<file path="src/rtl/rpn_pkg.sv">
// Shared encodings for the RPN stack controller: command opcodes,
// error codes and controller FSM states.
`timescale 1ns/1ps

package rpn_pkg;

    // Command opcodes carried on i_cmd_op
    typedef enum logic [1:0] {
        CMD_PUSH  = 2'b00,
        CMD_POP   = 2'b01,
        CMD_OP    = 2'b10,
        CMD_CLEAR = 2'b11
    } cmd_e;

    // Error codes reported on o_err_code; the last error wins
    typedef enum logic [1:0] {
        ERR_NONE = 2'b00,
        ERR_OVF  = 2'b01,
        ERR_UNF  = 2'b10,
        ERR_ALU  = 2'b11
    } err_e;

    // Controller states
    typedef enum logic [1:0] {
        ST_IDLE     = 2'b00,
        ST_ALU_WAIT = 2'b01,
        ST_WRITE    = 2'b10
    } state_e;

endpackage : rpn_pkg

</file>
<file path="src/rtl/rpn_stack_ctrl.sv">
// RPN operand-stack controller. Runs a 2-read/1-write reg_file as a stack:
// accepts PUSH/POP/OP/CLEAR commands, tracks depth, and for OP fetches
// NOS/TOS, hands them to the ALU and writes the result back over NOS.
`timescale 1ns/1ps

module rpn_stack_ctrl
    import rpn_pkg::*;
#(
    parameter int REG_WIDTH   = 4,
    parameter int NUM_REGS    = 4,
    parameter int ADDR_WIDTH  = $clog2(NUM_REGS),
    parameter int DEPTH_WIDTH = $clog2(NUM_REGS + 1)
) (
    input  logic                   i_clk,
    input  logic                   i_rst_n,

    // Command interface
    input  logic                   i_cmd_valid,
    output logic                   o_cmd_ready,
    input  logic [1:0]             i_cmd_op,
    input  logic [REG_WIDTH-1:0]   i_cmd_data,

    // reg_file interface
    output logic                   o_rf_wr_en,
    output logic [ADDR_WIDTH-1:0]  o_rf_wr_addr,
    output logic [REG_WIDTH-1:0]   o_rf_wr_data,
    output logic [ADDR_WIDTH-1:0]  o_rf_rd_addr_a,
    input  logic [REG_WIDTH-1:0]   i_rf_rd_data_a,
    output logic [ADDR_WIDTH-1:0]  o_rf_rd_addr_b,
    input  logic [REG_WIDTH-1:0]   i_rf_rd_data_b,

    // ALU interface
    output logic                   o_alu_start,
    output logic [REG_WIDTH-1:0]   o_alu_a,
    output logic [REG_WIDTH-1:0]   o_alu_b,
    input  logic                   i_alu_done,
    input  logic [REG_WIDTH-1:0]   i_alu_result,
    input  logic                   i_alu_err,

    // Status
    output logic [REG_WIDTH-1:0]   o_top,
    output logic [DEPTH_WIDTH-1:0] o_depth,
    output logic                   o_empty,
    output logic                   o_full,
    output logic                   o_err,
    output logic [1:0]             o_err_code
);

    localparam logic [DEPTH_WIDTH-1:0] DEPTH_ONE  = DEPTH_WIDTH'(1);
    localparam logic [DEPTH_WIDTH-1:0] DEPTH_TWO  = DEPTH_WIDTH'(2);
    localparam logic [DEPTH_WIDTH-1:0] DEPTH_FULL = DEPTH_WIDTH'(NUM_REGS);

    state_e                  state_q,     state_d;
    logic [DEPTH_WIDTH-1:0]  depth_q,     depth_d;
    logic                    err_q,       err_d;
    err_e                    err_code_q,  err_code_d;
    logic [ADDR_WIDTH-1:0]   wr_addr_q,   wr_addr_d;
    logic [REG_WIDTH-1:0]    wr_data_q,   wr_data_d;
    logic [REG_WIDTH-1:0]    alu_a_q,     alu_a_d;
    logic [REG_WIDTH-1:0]    alu_b_q,     alu_b_d;
    logic                    alu_start_q, alu_start_d;
    // Remembers whether the pending WRITE grows (PUSH) or shrinks (OP) the stack
    logic                    wr_push_q,   wr_push_d;

    logic                    empty;
    logic                    full;
    logic                    has_two;
    logic [ADDR_WIDTH-1:0]   tos_addr;
    logic [ADDR_WIDTH-1:0]   nos_addr;

    // Stack pointers derived from depth; parked at 0 when the slot does not exist
    always_comb begin
        empty    = (depth_q == '0);
        full     = (depth_q == DEPTH_FULL);
        has_two  = (depth_q >= DEPTH_TWO);
        tos_addr = empty   ? '0 : ADDR_WIDTH'(depth_q - DEPTH_ONE);
        nos_addr = has_two ? ADDR_WIDTH'(depth_q - DEPTH_TWO) : '0;
    end

    // Next-state, stack-depth and error logic for the IDLE/ALU_WAIT/WRITE sequence
    always_comb begin
        // NOTE: every variable gets its hold value first, so no path can infer a latch.
        state_d     = state_q;
        depth_d     = depth_q;
        err_d       = err_q;
        err_code_d  = err_code_q;
        wr_addr_d   = wr_addr_q;
        wr_data_d   = wr_data_q;
        alu_a_d     = alu_a_q;
        alu_b_d     = alu_b_q;
        alu_start_d = 1'b0;
        wr_push_d   = wr_push_q;

        unique case (state_q)
            ST_IDLE: begin
                if (i_cmd_valid) begin
                    unique case (cmd_e'(i_cmd_op))
                        CMD_PUSH: begin
                            if (full) begin
                                err_d      = 1'b1;
                                err_code_d = ERR_OVF;
                            end else begin
                                // depth < NUM_REGS here, so it fits the address width
                                wr_addr_d = ADDR_WIDTH'(depth_q);
                                wr_data_d = i_cmd_data;
                                wr_push_d = 1'b1;
                                state_d   = ST_WRITE;
                            end
                        end
                        CMD_POP: begin
                            if (empty) begin
                                err_d      = 1'b1;
                                err_code_d = ERR_UNF;
                            end else begin
                                depth_d = depth_q - DEPTH_ONE;
                            end
                        end
                        CMD_OP: begin
                            if (!has_two) begin
                                err_d      = 1'b1;
                                err_code_d = ERR_UNF;
                            end else begin
                                // Operands in a-b order: a is NOS, b is TOS
                                alu_a_d     = i_rf_rd_data_b;
                                alu_b_d     = i_rf_rd_data_a;
                                alu_start_d = 1'b1;
                                wr_push_d   = 1'b0;
                                state_d     = ST_ALU_WAIT;
                            end
                        end
                        CMD_CLEAR: begin
                            depth_d    = '0;
                            err_d      = 1'b0;
                            err_code_d = ERR_NONE;
                        end
                        default: ;
                    endcase
                end
            end

            ST_ALU_WAIT: begin
                // No timeout: the ALU owns the latency
                if (i_alu_done) begin
                    if (i_alu_err) begin
                        err_d      = 1'b1;
                        err_code_d = ERR_ALU;
                        state_d    = ST_IDLE;
                    end else begin
                        wr_addr_d = nos_addr;
                        wr_data_d = i_alu_result;
                        state_d   = ST_WRITE;
                    end
                end
            end

            ST_WRITE: begin
                // The reg_file commits on this exit edge, so depth moves with it
                // and o_top never shows a stale entry.
                depth_d = wr_push_q ? depth_q + DEPTH_ONE : depth_q - DEPTH_ONE;
                state_d = ST_IDLE;
            end

            default: state_d = ST_IDLE;
        endcase
    end

    // Controller registers; reset aborts any ALU_WAIT/WRITE in flight
    always_ff @(posedge i_clk or negedge i_rst_n) begin
        if (!i_rst_n) begin
            state_q     <= ST_IDLE;
            depth_q     <= '0;
            err_q       <= 1'b0;
            err_code_q  <= ERR_NONE;
            wr_addr_q   <= '0;
            wr_data_q   <= '0;
            alu_a_q     <= '0;
            alu_b_q     <= '0;
            alu_start_q <= 1'b0;
            wr_push_q   <= 1'b0;
        end else begin
            // NOTE: non-blocking assignments so every flop samples pre-edge values.
            state_q     <= state_d;
            depth_q     <= depth_d;
            err_q       <= err_d;
            err_code_q  <= err_code_d;
            wr_addr_q   <= wr_addr_d;
            wr_data_q   <= wr_data_d;
            alu_a_q     <= alu_a_d;
            alu_b_q     <= alu_b_d;
            alu_start_q <= alu_start_d;
            wr_push_q   <= wr_push_d;
        end
    end

    // NOTE: reg_file contents are never reset; depth 0 makes every entry unreachable.
    assign o_cmd_ready    = (state_q == ST_IDLE);
    assign o_rf_wr_en     = (state_q == ST_WRITE);
    assign o_rf_wr_addr   = wr_addr_q;
    assign o_rf_wr_data   = wr_data_q;
    assign o_rf_rd_addr_a = tos_addr;
    assign o_rf_rd_addr_b = nos_addr;
    assign o_alu_start    = alu_start_q;
    assign o_alu_a        = alu_a_q;
    assign o_alu_b        = alu_b_q;
    assign o_top          = empty ? '0 : i_rf_rd_data_a;
    assign o_depth        = depth_q;
    assign o_empty        = empty;
    assign o_full         = full;
    assign o_err          = err_q;
    assign o_err_code     = err_code_q;

endmodule : rpn_stack_ctrl

</file>
<file path="config.mk">
export PLATFORM = asap7
export DESIGN_NAME = rpn_stack_ctrl
export DESIGN_NICKNAME = d
export VERILOG_FILES = /design/src/rtl/rpn_pkg.sv /design/src/rtl/rpn_stack_ctrl.sv
export SDC_FILE = /design/constraint.sdc
export NUM_CORES = 1
export LEC_CHECK = 0
export ABC_AREA = 1
export CAP_MARGIN = 20
export CORE_MARGIN = 1
export CORE_UTILIZATION = 63
export CORNER = TC
export CTS_CLUSTER_DIAMETER = 50
export CTS_CLUSTER_SIZE = 12
export DETAILED_ROUTE_END_ITERATION = 8
export DONT_BUFFER_PORTS = 1
export PLACE_DENSITY_LB_ADDON = 0.15
export SETUP_SLACK_MARGIN = 40.0
export SLEW_MARGIN = 0
export SYNTH_ARGS = -nofsm -noshare
export SYNTH_HDL_FRONTEND = slang
export SYNTH_SLANG_ARGS = --single-unit
</file>
<file path="constraint.sdc">
# times in ps, capacitances in fF
create_clock -name i_clk -period 290 [get_ports i_clk]
set_input_delay 29 -clock i_clk [delete_from_list [all_inputs] [get_ports i_clk]]
set_output_delay 29 -clock i_clk [all_outputs]
set_load 0.5 [all_outputs]
</file>
* Word level (Yosys, flattened, before mapping)
Cells that the tools add are included.
Storage, ports and cells: flip-flop bits (word level) 24, bits of input ports 23, output and inout port bits 33, word-level logic and storage cells 98
Cells by class: $add $sub $neg 3, magnitude comparators 1, equal/unequal tests 22, muxes and demuxes 50, reduce and logical (&&, ||, !) cells 12
Operators by type and width (count):
- $mux 2 | 18
- $mux 4 | 6
- $ne 3x3->1 const B | 6
- $pmux 2 s2 | 4
- $ne 2x2->1 const B | 7
- $mux 1 | 12
- $pmux 3 s2 | 2
- $reduce_and 5->1 | 2
- $mux 3 | 3
- $pmux 2 s4 | 1
- $pmux 4 s2 | 1
- $reduce_and 4->1 | 2
- $reduce_and 7->1 | 1
- $eq 2x2->1 const B | 3
- $ne 3x1->1 const B | 2
- $reduce_and 6->1 | 1
- $reduce_bool 2->1 | 3
- $eq 2x1->1 const B | 2
- $logic_not 2->1 | 2
- $pmux 1 s2 | 2
- $pmux 1 s4 | 1
- $add 3x1->3 const B | 1
- $eq 3x3->1 const B | 1
- $ge 3x2->1 const B | 1
- 4 further kinds | 4

* Longest topological paths before layout
Gate-level depths: netlist (run 1).
depth in word-level cells 5, depth in mapped cells 9, depth with buffers taken out 7

* Worst setup path after synthesis (run 1)
OpenSTA, ideal clock, no wires.
path type reg2reg, from reg state_q[1], to reg wr_addr_q[0] (netlist: o_rf_wr_addr[0]), setup time 24.5 ps, data arrival time 214.1 ps, data required time 265.5 ps, slack 51.4 ps, cell stages (with the launch flop) 9, path buffers 2, period minus slack after synthesis 238.6 ps, cells stage by stage DFFASRHQNx1 BUFx6f AND2x4 BUFx12f AOI22x1 NAND2x2 INVx3 NAND2x2 OAI21x1
On the way: cells in the longest elaborated chain, start to end 3, elaborated cells between the ends (all ways) 10, those cells by class 6 x eq/ne; 1 x mux; 3 x reduce/logical
Ends and longest elaborated chain:
- start: declaration | RTL line rpn_stack_ctrl.sv:53 | state_e state_q, state_d;
- start signal: assignment | RTL line rpn_stack_ctrl.sv:182 | state_q <= state_d;
- $logic_not 2->1 *
- named net o_cmd_ready | RTL line rpn_stack_ctrl.sv:19 | output logic o_cmd_ready,
- $ne 2x1->1 (no source line) (tied with other cells)
- $reduce_and 6->1 (no source line)
- end signal: assignment | RTL line rpn_stack_ctrl.sv:186 | wr_addr_q <= wr_addr_d;
- end: declaration | RTL line rpn_stack_ctrl.sv:57 | logic [ADDR_WIDTH-1:0] wr_addr_q, wr_addr_d;
Mark *: on every way through the listed nets, which the timed path passes. The rest lies on a longest branch. A chain may end at the register's enable or synchronous reset.

* Worst setup path after layout (run 1)
from reg depth_q[1] (netlist: o_depth[1]), to out o_rf_rd_addr_a[1]
On the way: cells in the longest elaborated chain, start to end 2, elaborated cells between the ends (all ways) 3, those cells by class 1 x add/sub; 1 x mux; 1 x reduce/logical
Ends and longest elaborated chain:
- start: declaration | RTL line rpn_stack_ctrl.sv:54 | logic [DEPTH_WIDTH-1:0] depth_q, depth_d;
- start signal: assignment | RTL line rpn_stack_ctrl.sv:183 | depth_q <= depth_d;
- $sub 3x1->3 or $logic_not 3->1 (tied branches)
- $mux 2 * | RTL line rpn_stack_ctrl.sv:76 | tos_addr = empty ? '0 : ADDR_WIDTH'(depth_q - DEPTH_ONE);
- end: declaration | RTL line rpn_stack_ctrl.sv:27 | output logic [ADDR_WIDTH-1:0] o_rf_rd_addr_a,
Every way passes the cells marked *; elsewhere a longest branch is shown, timed or not.

==> results of run 1 <==
## per-stage QoR
step,instance area (um^2),utilization
3_5_place_dp,26.55,0.6825
2_1_floorplan,26.14,-
3_3_place_gp,26.55,0.6825
4_1_cts,30.17,0.7755
5_1_grt,30.65,0.7879
6_report,30.65,0.7879
## cell usage after synthesis
master	instances
XOR2x2	3
NAND3x1	4
OR4x1	1
BUFx3	1
AOI21x1	7
NOR2x1	22
NOR2x2	3
OAI21x1	26
AND3x1	3
NAND2x2	5
AND2x2	2
BUFx4f	1
INVx1	31
DFFASRHQNx1	24
INVx3	1
INVx2	6
AND2x4	1
NAND2x1	15
TIEHIx1	1
OR3x1	1
BUFx6f	5
AOI22x1	1
OAI22x1	1
AO21x1	16
OA21x2	9
BUFx12f	2
## cells by family (layout without fill, tap and decap cells)
logic type,Yosys count,in the layout,share of synthesized area
AO/OA/AOI/OAI,60,60,0.2570
AND/OR/NAND/NOR,57,57,0.2314
buffers and inverters,47,91,0.1288
flip-flops,24,24,0.3619
XOR/XNOR,3,3,0.01914
other,1,24,0.001740
## final timing paths
| kind | start | to | slack (ps) | depth (start not counted) |
|---|---|---|---|---|
| worst max register to register | o_depth[1] | o_err_code[0] | 40 | 8 |
| worst min-delay path | i_rst_n | o_alu_b[3] | 0.4 | 2 |
| max in group asynchronous | i_rst_n | wr_push_q | 259 | 2 |
| worst min register to register | wr_push_q | wr_push_q | 57 | 1 |
| worst max-delay path | o_depth[1] | o_rf_rd_addr_a[1] | 40 | 3 |
| min in group i_clk | i_cmd_op[0] | o_depth[2] | 3 | 4 |
## flip-flops by register name, indices dropped and copies added (netlist names)
name          cells
o_err             1
state_q           2
o_alu_b           4
o_rf_wr_data      4
o_rf_wr_addr      2
wr_push_q         1
o_err_code        2
o_depth           3
o_alu_a           4
o_alu_start       1
## repair_timing
action,4_1_cts,5_1_grt
hold endpoints to repair,39,0
pin swaps,4,3
endpoints found under the setup margin,25,20
resized for setup,2,7
setup buffers,10,3
hold buffers,30,0
## metal layers
layer  up-vias  GRT usage  share of wire
M1         709          -              -
M2         973     0.1862           0.29
M3         133     0.2113           0.52
M4          38    0.03354           0.13
M5           0    0.03139          0.056
M6           0          0              0
M7           -          0              0
## power by group through the flow
stage / clock network [mW] / logic, mW / registers, mW
finish: 0.0434 / 0.375 / 0.185
floorplan: 0 / 0.308 / 0.180
global placement: 0 / 0.300 / 0.193
global route: 0.0463 / 0.394 / 0.188
detailed placement: 0 / 0.305 / 0.195
CTS: 0.0435 / 0.359 / 0.184
## layout make-up
cell class	count	area (um^2)	share of cell area
multi-input combinational	120	12.93	0.4220
sequential	24	9.098	0.2969
timing repair buffer	49	4.141	0.1351
inverter	38	1.793	0.05852
tap	46	1.341	0.04377
tie	24	1.050	0.03425
clock buffer	3	0.2187	0.007136
clock inverter	1	0.07290	0.002379
## worst reg2reg max path, stage by stage (launching register included)
cell         delay [ps]
DFFASRHQNx1          87
NAND2x2              21
BUFx6f               24
OAI21x1              13
INVx1                12
OAI21x1              26
BUFx3                26
NAND3x1              11
NAND2x1              13
==> impl_metrics.yaml, run 1 <==
floorplan:
  die_w_um: 8.316
  initial_utilization: 0.6462
  core_um2: 38.90
  io_pins: 56
  rows: 23
  dieArea_um2: 69.16
  die_h_um: 8.316
power_and_ir_drop:
  powerDensity_nw_per_um2: 19700
  p_clk_frac: 0.072
  seqPwrFrac: 0.306
  p_sw_frac: 0.4448
  peakVddDrop_mv: 7.546
  p_sw_mw: 0.2685
  p_leak_nw: 20.60
  power.internal_mw: 0.3352
  p_total_mw: 0.6037
  pwr-share-comb: 0.622
sta:
  slew_viol_final: 0
  min_period_ps: 250.2
  rsz0062_at_grt: "yes"
  finalSetupTns_ps: 0
  timing.final.ws_setup_ps: 39.80
  hold_viol: 0
  fmax_mhz: 3997
  fin_crit_sh: 0.8627
  whs_ps: 0.3555
  setup_violations: 0
  worst_slew_pin_slew_ps: 105.3
  slew_headroom: 0.6708
  skew_ps: 4.758
drt:
  drc: 0
  drtPass1Iterations: 4
  drtIter0Drc: 5
  dr_wl_m4_um: 65
  wl_m3_um: 272
  wl_m2_um: 151
  via_per_inst: 6.075
  drt.antenna.violating_nets: 0
  via_count: 1853
  routed_wirelength_um: 519
  wire_per_inst_um: 1.702
synthesis:
  yosysTopAreaCell: "DFFASRHQNx1"
  synth_area_leaders: "DFFASRHQNx1 (36%), OAI21x1 (12%), NOR2x1 (7.7%)"
  synthCells: 192
  yosys_warnings: 1
  syn_area_per_cell_um2: 0.1309
  synthDistinctLibCells: 26
  syn_area_um2: 25.14
  synth.top_cell.area_share: 0.3619
  ys_ff_latch: 24
  ys_seq_area_frac: 0.3619
clocking:
  cts_tree: "done"
  root_buffer: "BUFx2"
  htreeDepth: 1
  clk_latency_ps: 50
  clk_path_buf_depth: 2
  clk_pin_slew_ps: 43
  clock_sinks: 24
  cts_buffers: 3
layout:
  finalNetCount: 283
  final_cell_mix: "BUFx2 (33), INVx1 (30), OAI21x1 (26)"
  fin_cells: 305
  drive_above_1_share: 0.3282
  syn2layout_area_growth_pct: 21.93
  final_common_cell: "BUFx2"
  antenna_cells: 0
  fillers: 184
hold_path:
  hp-class: "in -> async"
placed_design:
  place_congestion: 0.5064
  dp_hpwl_um: 370.5
  preCtsSetupSlack_ps: 16.12
  port_buffers: 0
  dp_cells: 258
setup_path:
  cpPeakStageDelay_ps: 88
  crit_slowest_cell: "DFFASRHQNx1"
  critPathCaptureType: "output port"
  critPathKind: "reg -> out"
  required_ps: 261
  worstPathArrival_ps: 221
  path_cells: "BUFx3 > XOR2x2 > NOR2x1"
  startpoint_type: "register"
  path_max_fanout: 3
  path_delay_family: "flip-flops"
  worst-path-buf-inv: 1
flow_run:
  cap_violations: 0
grt:
  grt_pass1_vias: 1794
  gr-total-overflow: 0
  grt_use_total: 0.09526
  grt_max_degree: 25
  grt_first_pass_wirelength_um: 824
run_status:
  status: "completed"
No activity file was read; power rests on OpenSTA's default activity.
==> run 2: changes to the inputs <==
- CTS_BUF_LIST: not set -> BUFx8_ASAP7_75t_R BUFx16f_ASAP7_75t_R
==> impl_metrics.yaml, run 2 (synthesis gave the netlist of run 1 again) <==
floorplan:
  die_h_um: 8.316
  rows: 23
  die_w_um: 8.316
  core_um2: 38.90
  initial_utilization: 0.6462
  io_pins: 56
  dieArea_um2: 69.16
placed_design:
  dp_hpwl_um: 370.5
  place_area_um2: 26.55
  place_congestion: 0.5064
  port_buffers: 0
run_status:
  status: "completed"
grt:
  grt_first_pass_wirelength_um: 768
  grt_use_total: 0.08751
  gr-total-overflow: 0
  grt_max_degree: 25
  grt_pass1_vias: 1712
sta:
  fin_crit_sh: 0.8631
  finalSetupTns_ps: 0
  slew_viol_final: 0
  rsz0062_at_grt: "yes"
  skew_ps: 2.020
  min_period_ps: 250.3
  slew_headroom: 0.6709
  worst_slew_pin_slew_ps: 105.3
  setup_violations: 0
  hold_viol: 0
  fmax_mhz: 3995
setup_path:
  worstPathArrival_ps: 279
  required_ps: 319
  r2r_end: "o_alu_b[3]"
  r2r_start: "state_q[0]"
  rr_worst_depth: 7
  rrSetupSlack_ps: 40
  critPathCaptureType: "register"
  startpoint_type: "register"
  critPathKind: "reg -> reg"
  path_max_fanout: 18
clocking:
  clk_latency_ps: 46
  clk_pin_slew_ps: 17
  cts_buffers: 3
  htreeDepth: 1
  clk_path_buf_depth: 2
  root_buffer: "BUFx8"
  cts_tree: "done"
  clock_sinks: 24
drt:
  drt.antenna.violating_nets: 0
  drtIter0Drc: 10
  via_per_inst: 6.119
  drc: 0
  wire_per_inst_um: 1.672
  routed_wirelength_um: 490
  drtPass1Iterations: 2
  via_count: 1793
hold_path:
  min_to: "o_rf_wr_data[2]"
  hold_depth: 3
  hp-class: "in -> reg"
  hold_start: "i_cmd_data[2]"
layout:
  final_cell_mix: "INVx1 (31), OAI21x1 (26), DFFASRHQNx1 (24), TIEHIx1 (24), NOR2x1 (22)"
  final_area_um2: 30.01
  syn2layout_area_growth_pct: 19.37
  drive_above_1_share: 0.2955
  final_common_cell: "INVx1"
  finalNetCount: 271
  antenna_cells: 0
  fillers: 180
flow_run:
  cap_violations: 0
power_and_ir_drop:
  peakVddDrop_mv: 7.707
  powerDensity_nw_per_um2: 20330
  p_leak_nw: 20.27
## run 2: cell count changes in the layout (fill, tap and decap cells not counted)
cell     change
AND2x4       -2
BUFx2       -17
BUFx8        +3
AND2x2       +2
INVx2        -1
NAND2x1      -1
NAND2x2      +1
BUFx6f       -1
INVx1        +1
BUFx3        +2
BUFx5        +1
## run 2: how the worst max path moves through the flow
stage | from | slack [ps] | endpoint
2_1_floorplan | state_q[1] | 51 | o_rf_wr_addr[0]
3_3_place_gp | o_depth[1] | 27 | o_rf_wr_addr[0]
3_5_place_dp | o_depth[1] | 16 | o_rf_wr_data[1]
4_1_cts | state_q[1] | 36 | o_alu_b[1]
5_1_grt | state_q[0] | 35 | o_alu_a[2]
6_report | state_q[0] | 40 | o_alu_b[3]
## run 2: metal layers
metal  routed length (um)  GRT usage  vias up
M1                      -          -      685
M2                    151     0.1649      942
M3                    257     0.1976      131
M4                     56    0.03476       35
M5                     25    0.02691        0
M6                      0          0        0
M7                      0          0        -
## run 2: repair_timing
| action | in CTS | in global routing |
|---|---|---|
| pin swaps | 1 | 6 |
| setup endpoints to repair | 21 | 19 |
| hold buffers | 16 | 0 |
| hold endpoints to repair | 38 | 0 |
| setup buffers | 3 | 12 |
| resized for setup | 0 | 4 |
## run 2: report_power, final
part / internal [mW] / switching, mW / total [mW]
combinational: 0.153 / 0.199 / 0.353
sequential: 0.157 / 0.0319 / 0.189
clock: 0.0368 / 0.0320 / 0.0688
total: 0.347 / 0.263 / 0.610
## run 2: per-stage QoR
stage	std cells	total power, mW	hold WS, ps	setup slack [ps]	util
floorplan	215	0.4878	7.837	51.35	-
global placement	258	0.4930	8.226	26.87	0.6825
detailed placement	258	0.5001	8.150	16.12	0.6825
CTS	281	0.5857	1.158	36.49	0.7361
global route	293	0.6353	1.550	35.40	0.7714
finish	293	0.6101	1.395	39.71	0.7714
## run 2: worst max-delay path: stages, from the launching register on
cell,delay (ps)
DFFASRHQNx1,73
BUFx6f,28
NAND2x2,16
NOR2x1,21
AND3x1,21
BUFx5,32
NOR2x1,17
AO21x1,18
## run 2: cell type report
cell class / count / area, um^2 / area share
Clock buffer: 3 / 0.5249 / 0.01749
Clock inverter: 1 / 0.07290 / 0.002430
Inverter: 38 / 1.779 / 0.05928
Multi-Input combinational cell: 120 / 12.87 / 0.4291
Sequential cell: 24 / 9.098 / 0.3032
Tap cell: 46 / 1.341 / 0.04470
Tie cell: 24 / 1.050 / 0.03499
Timing Repair Buffer: 37 / 3.266 / 0.1088
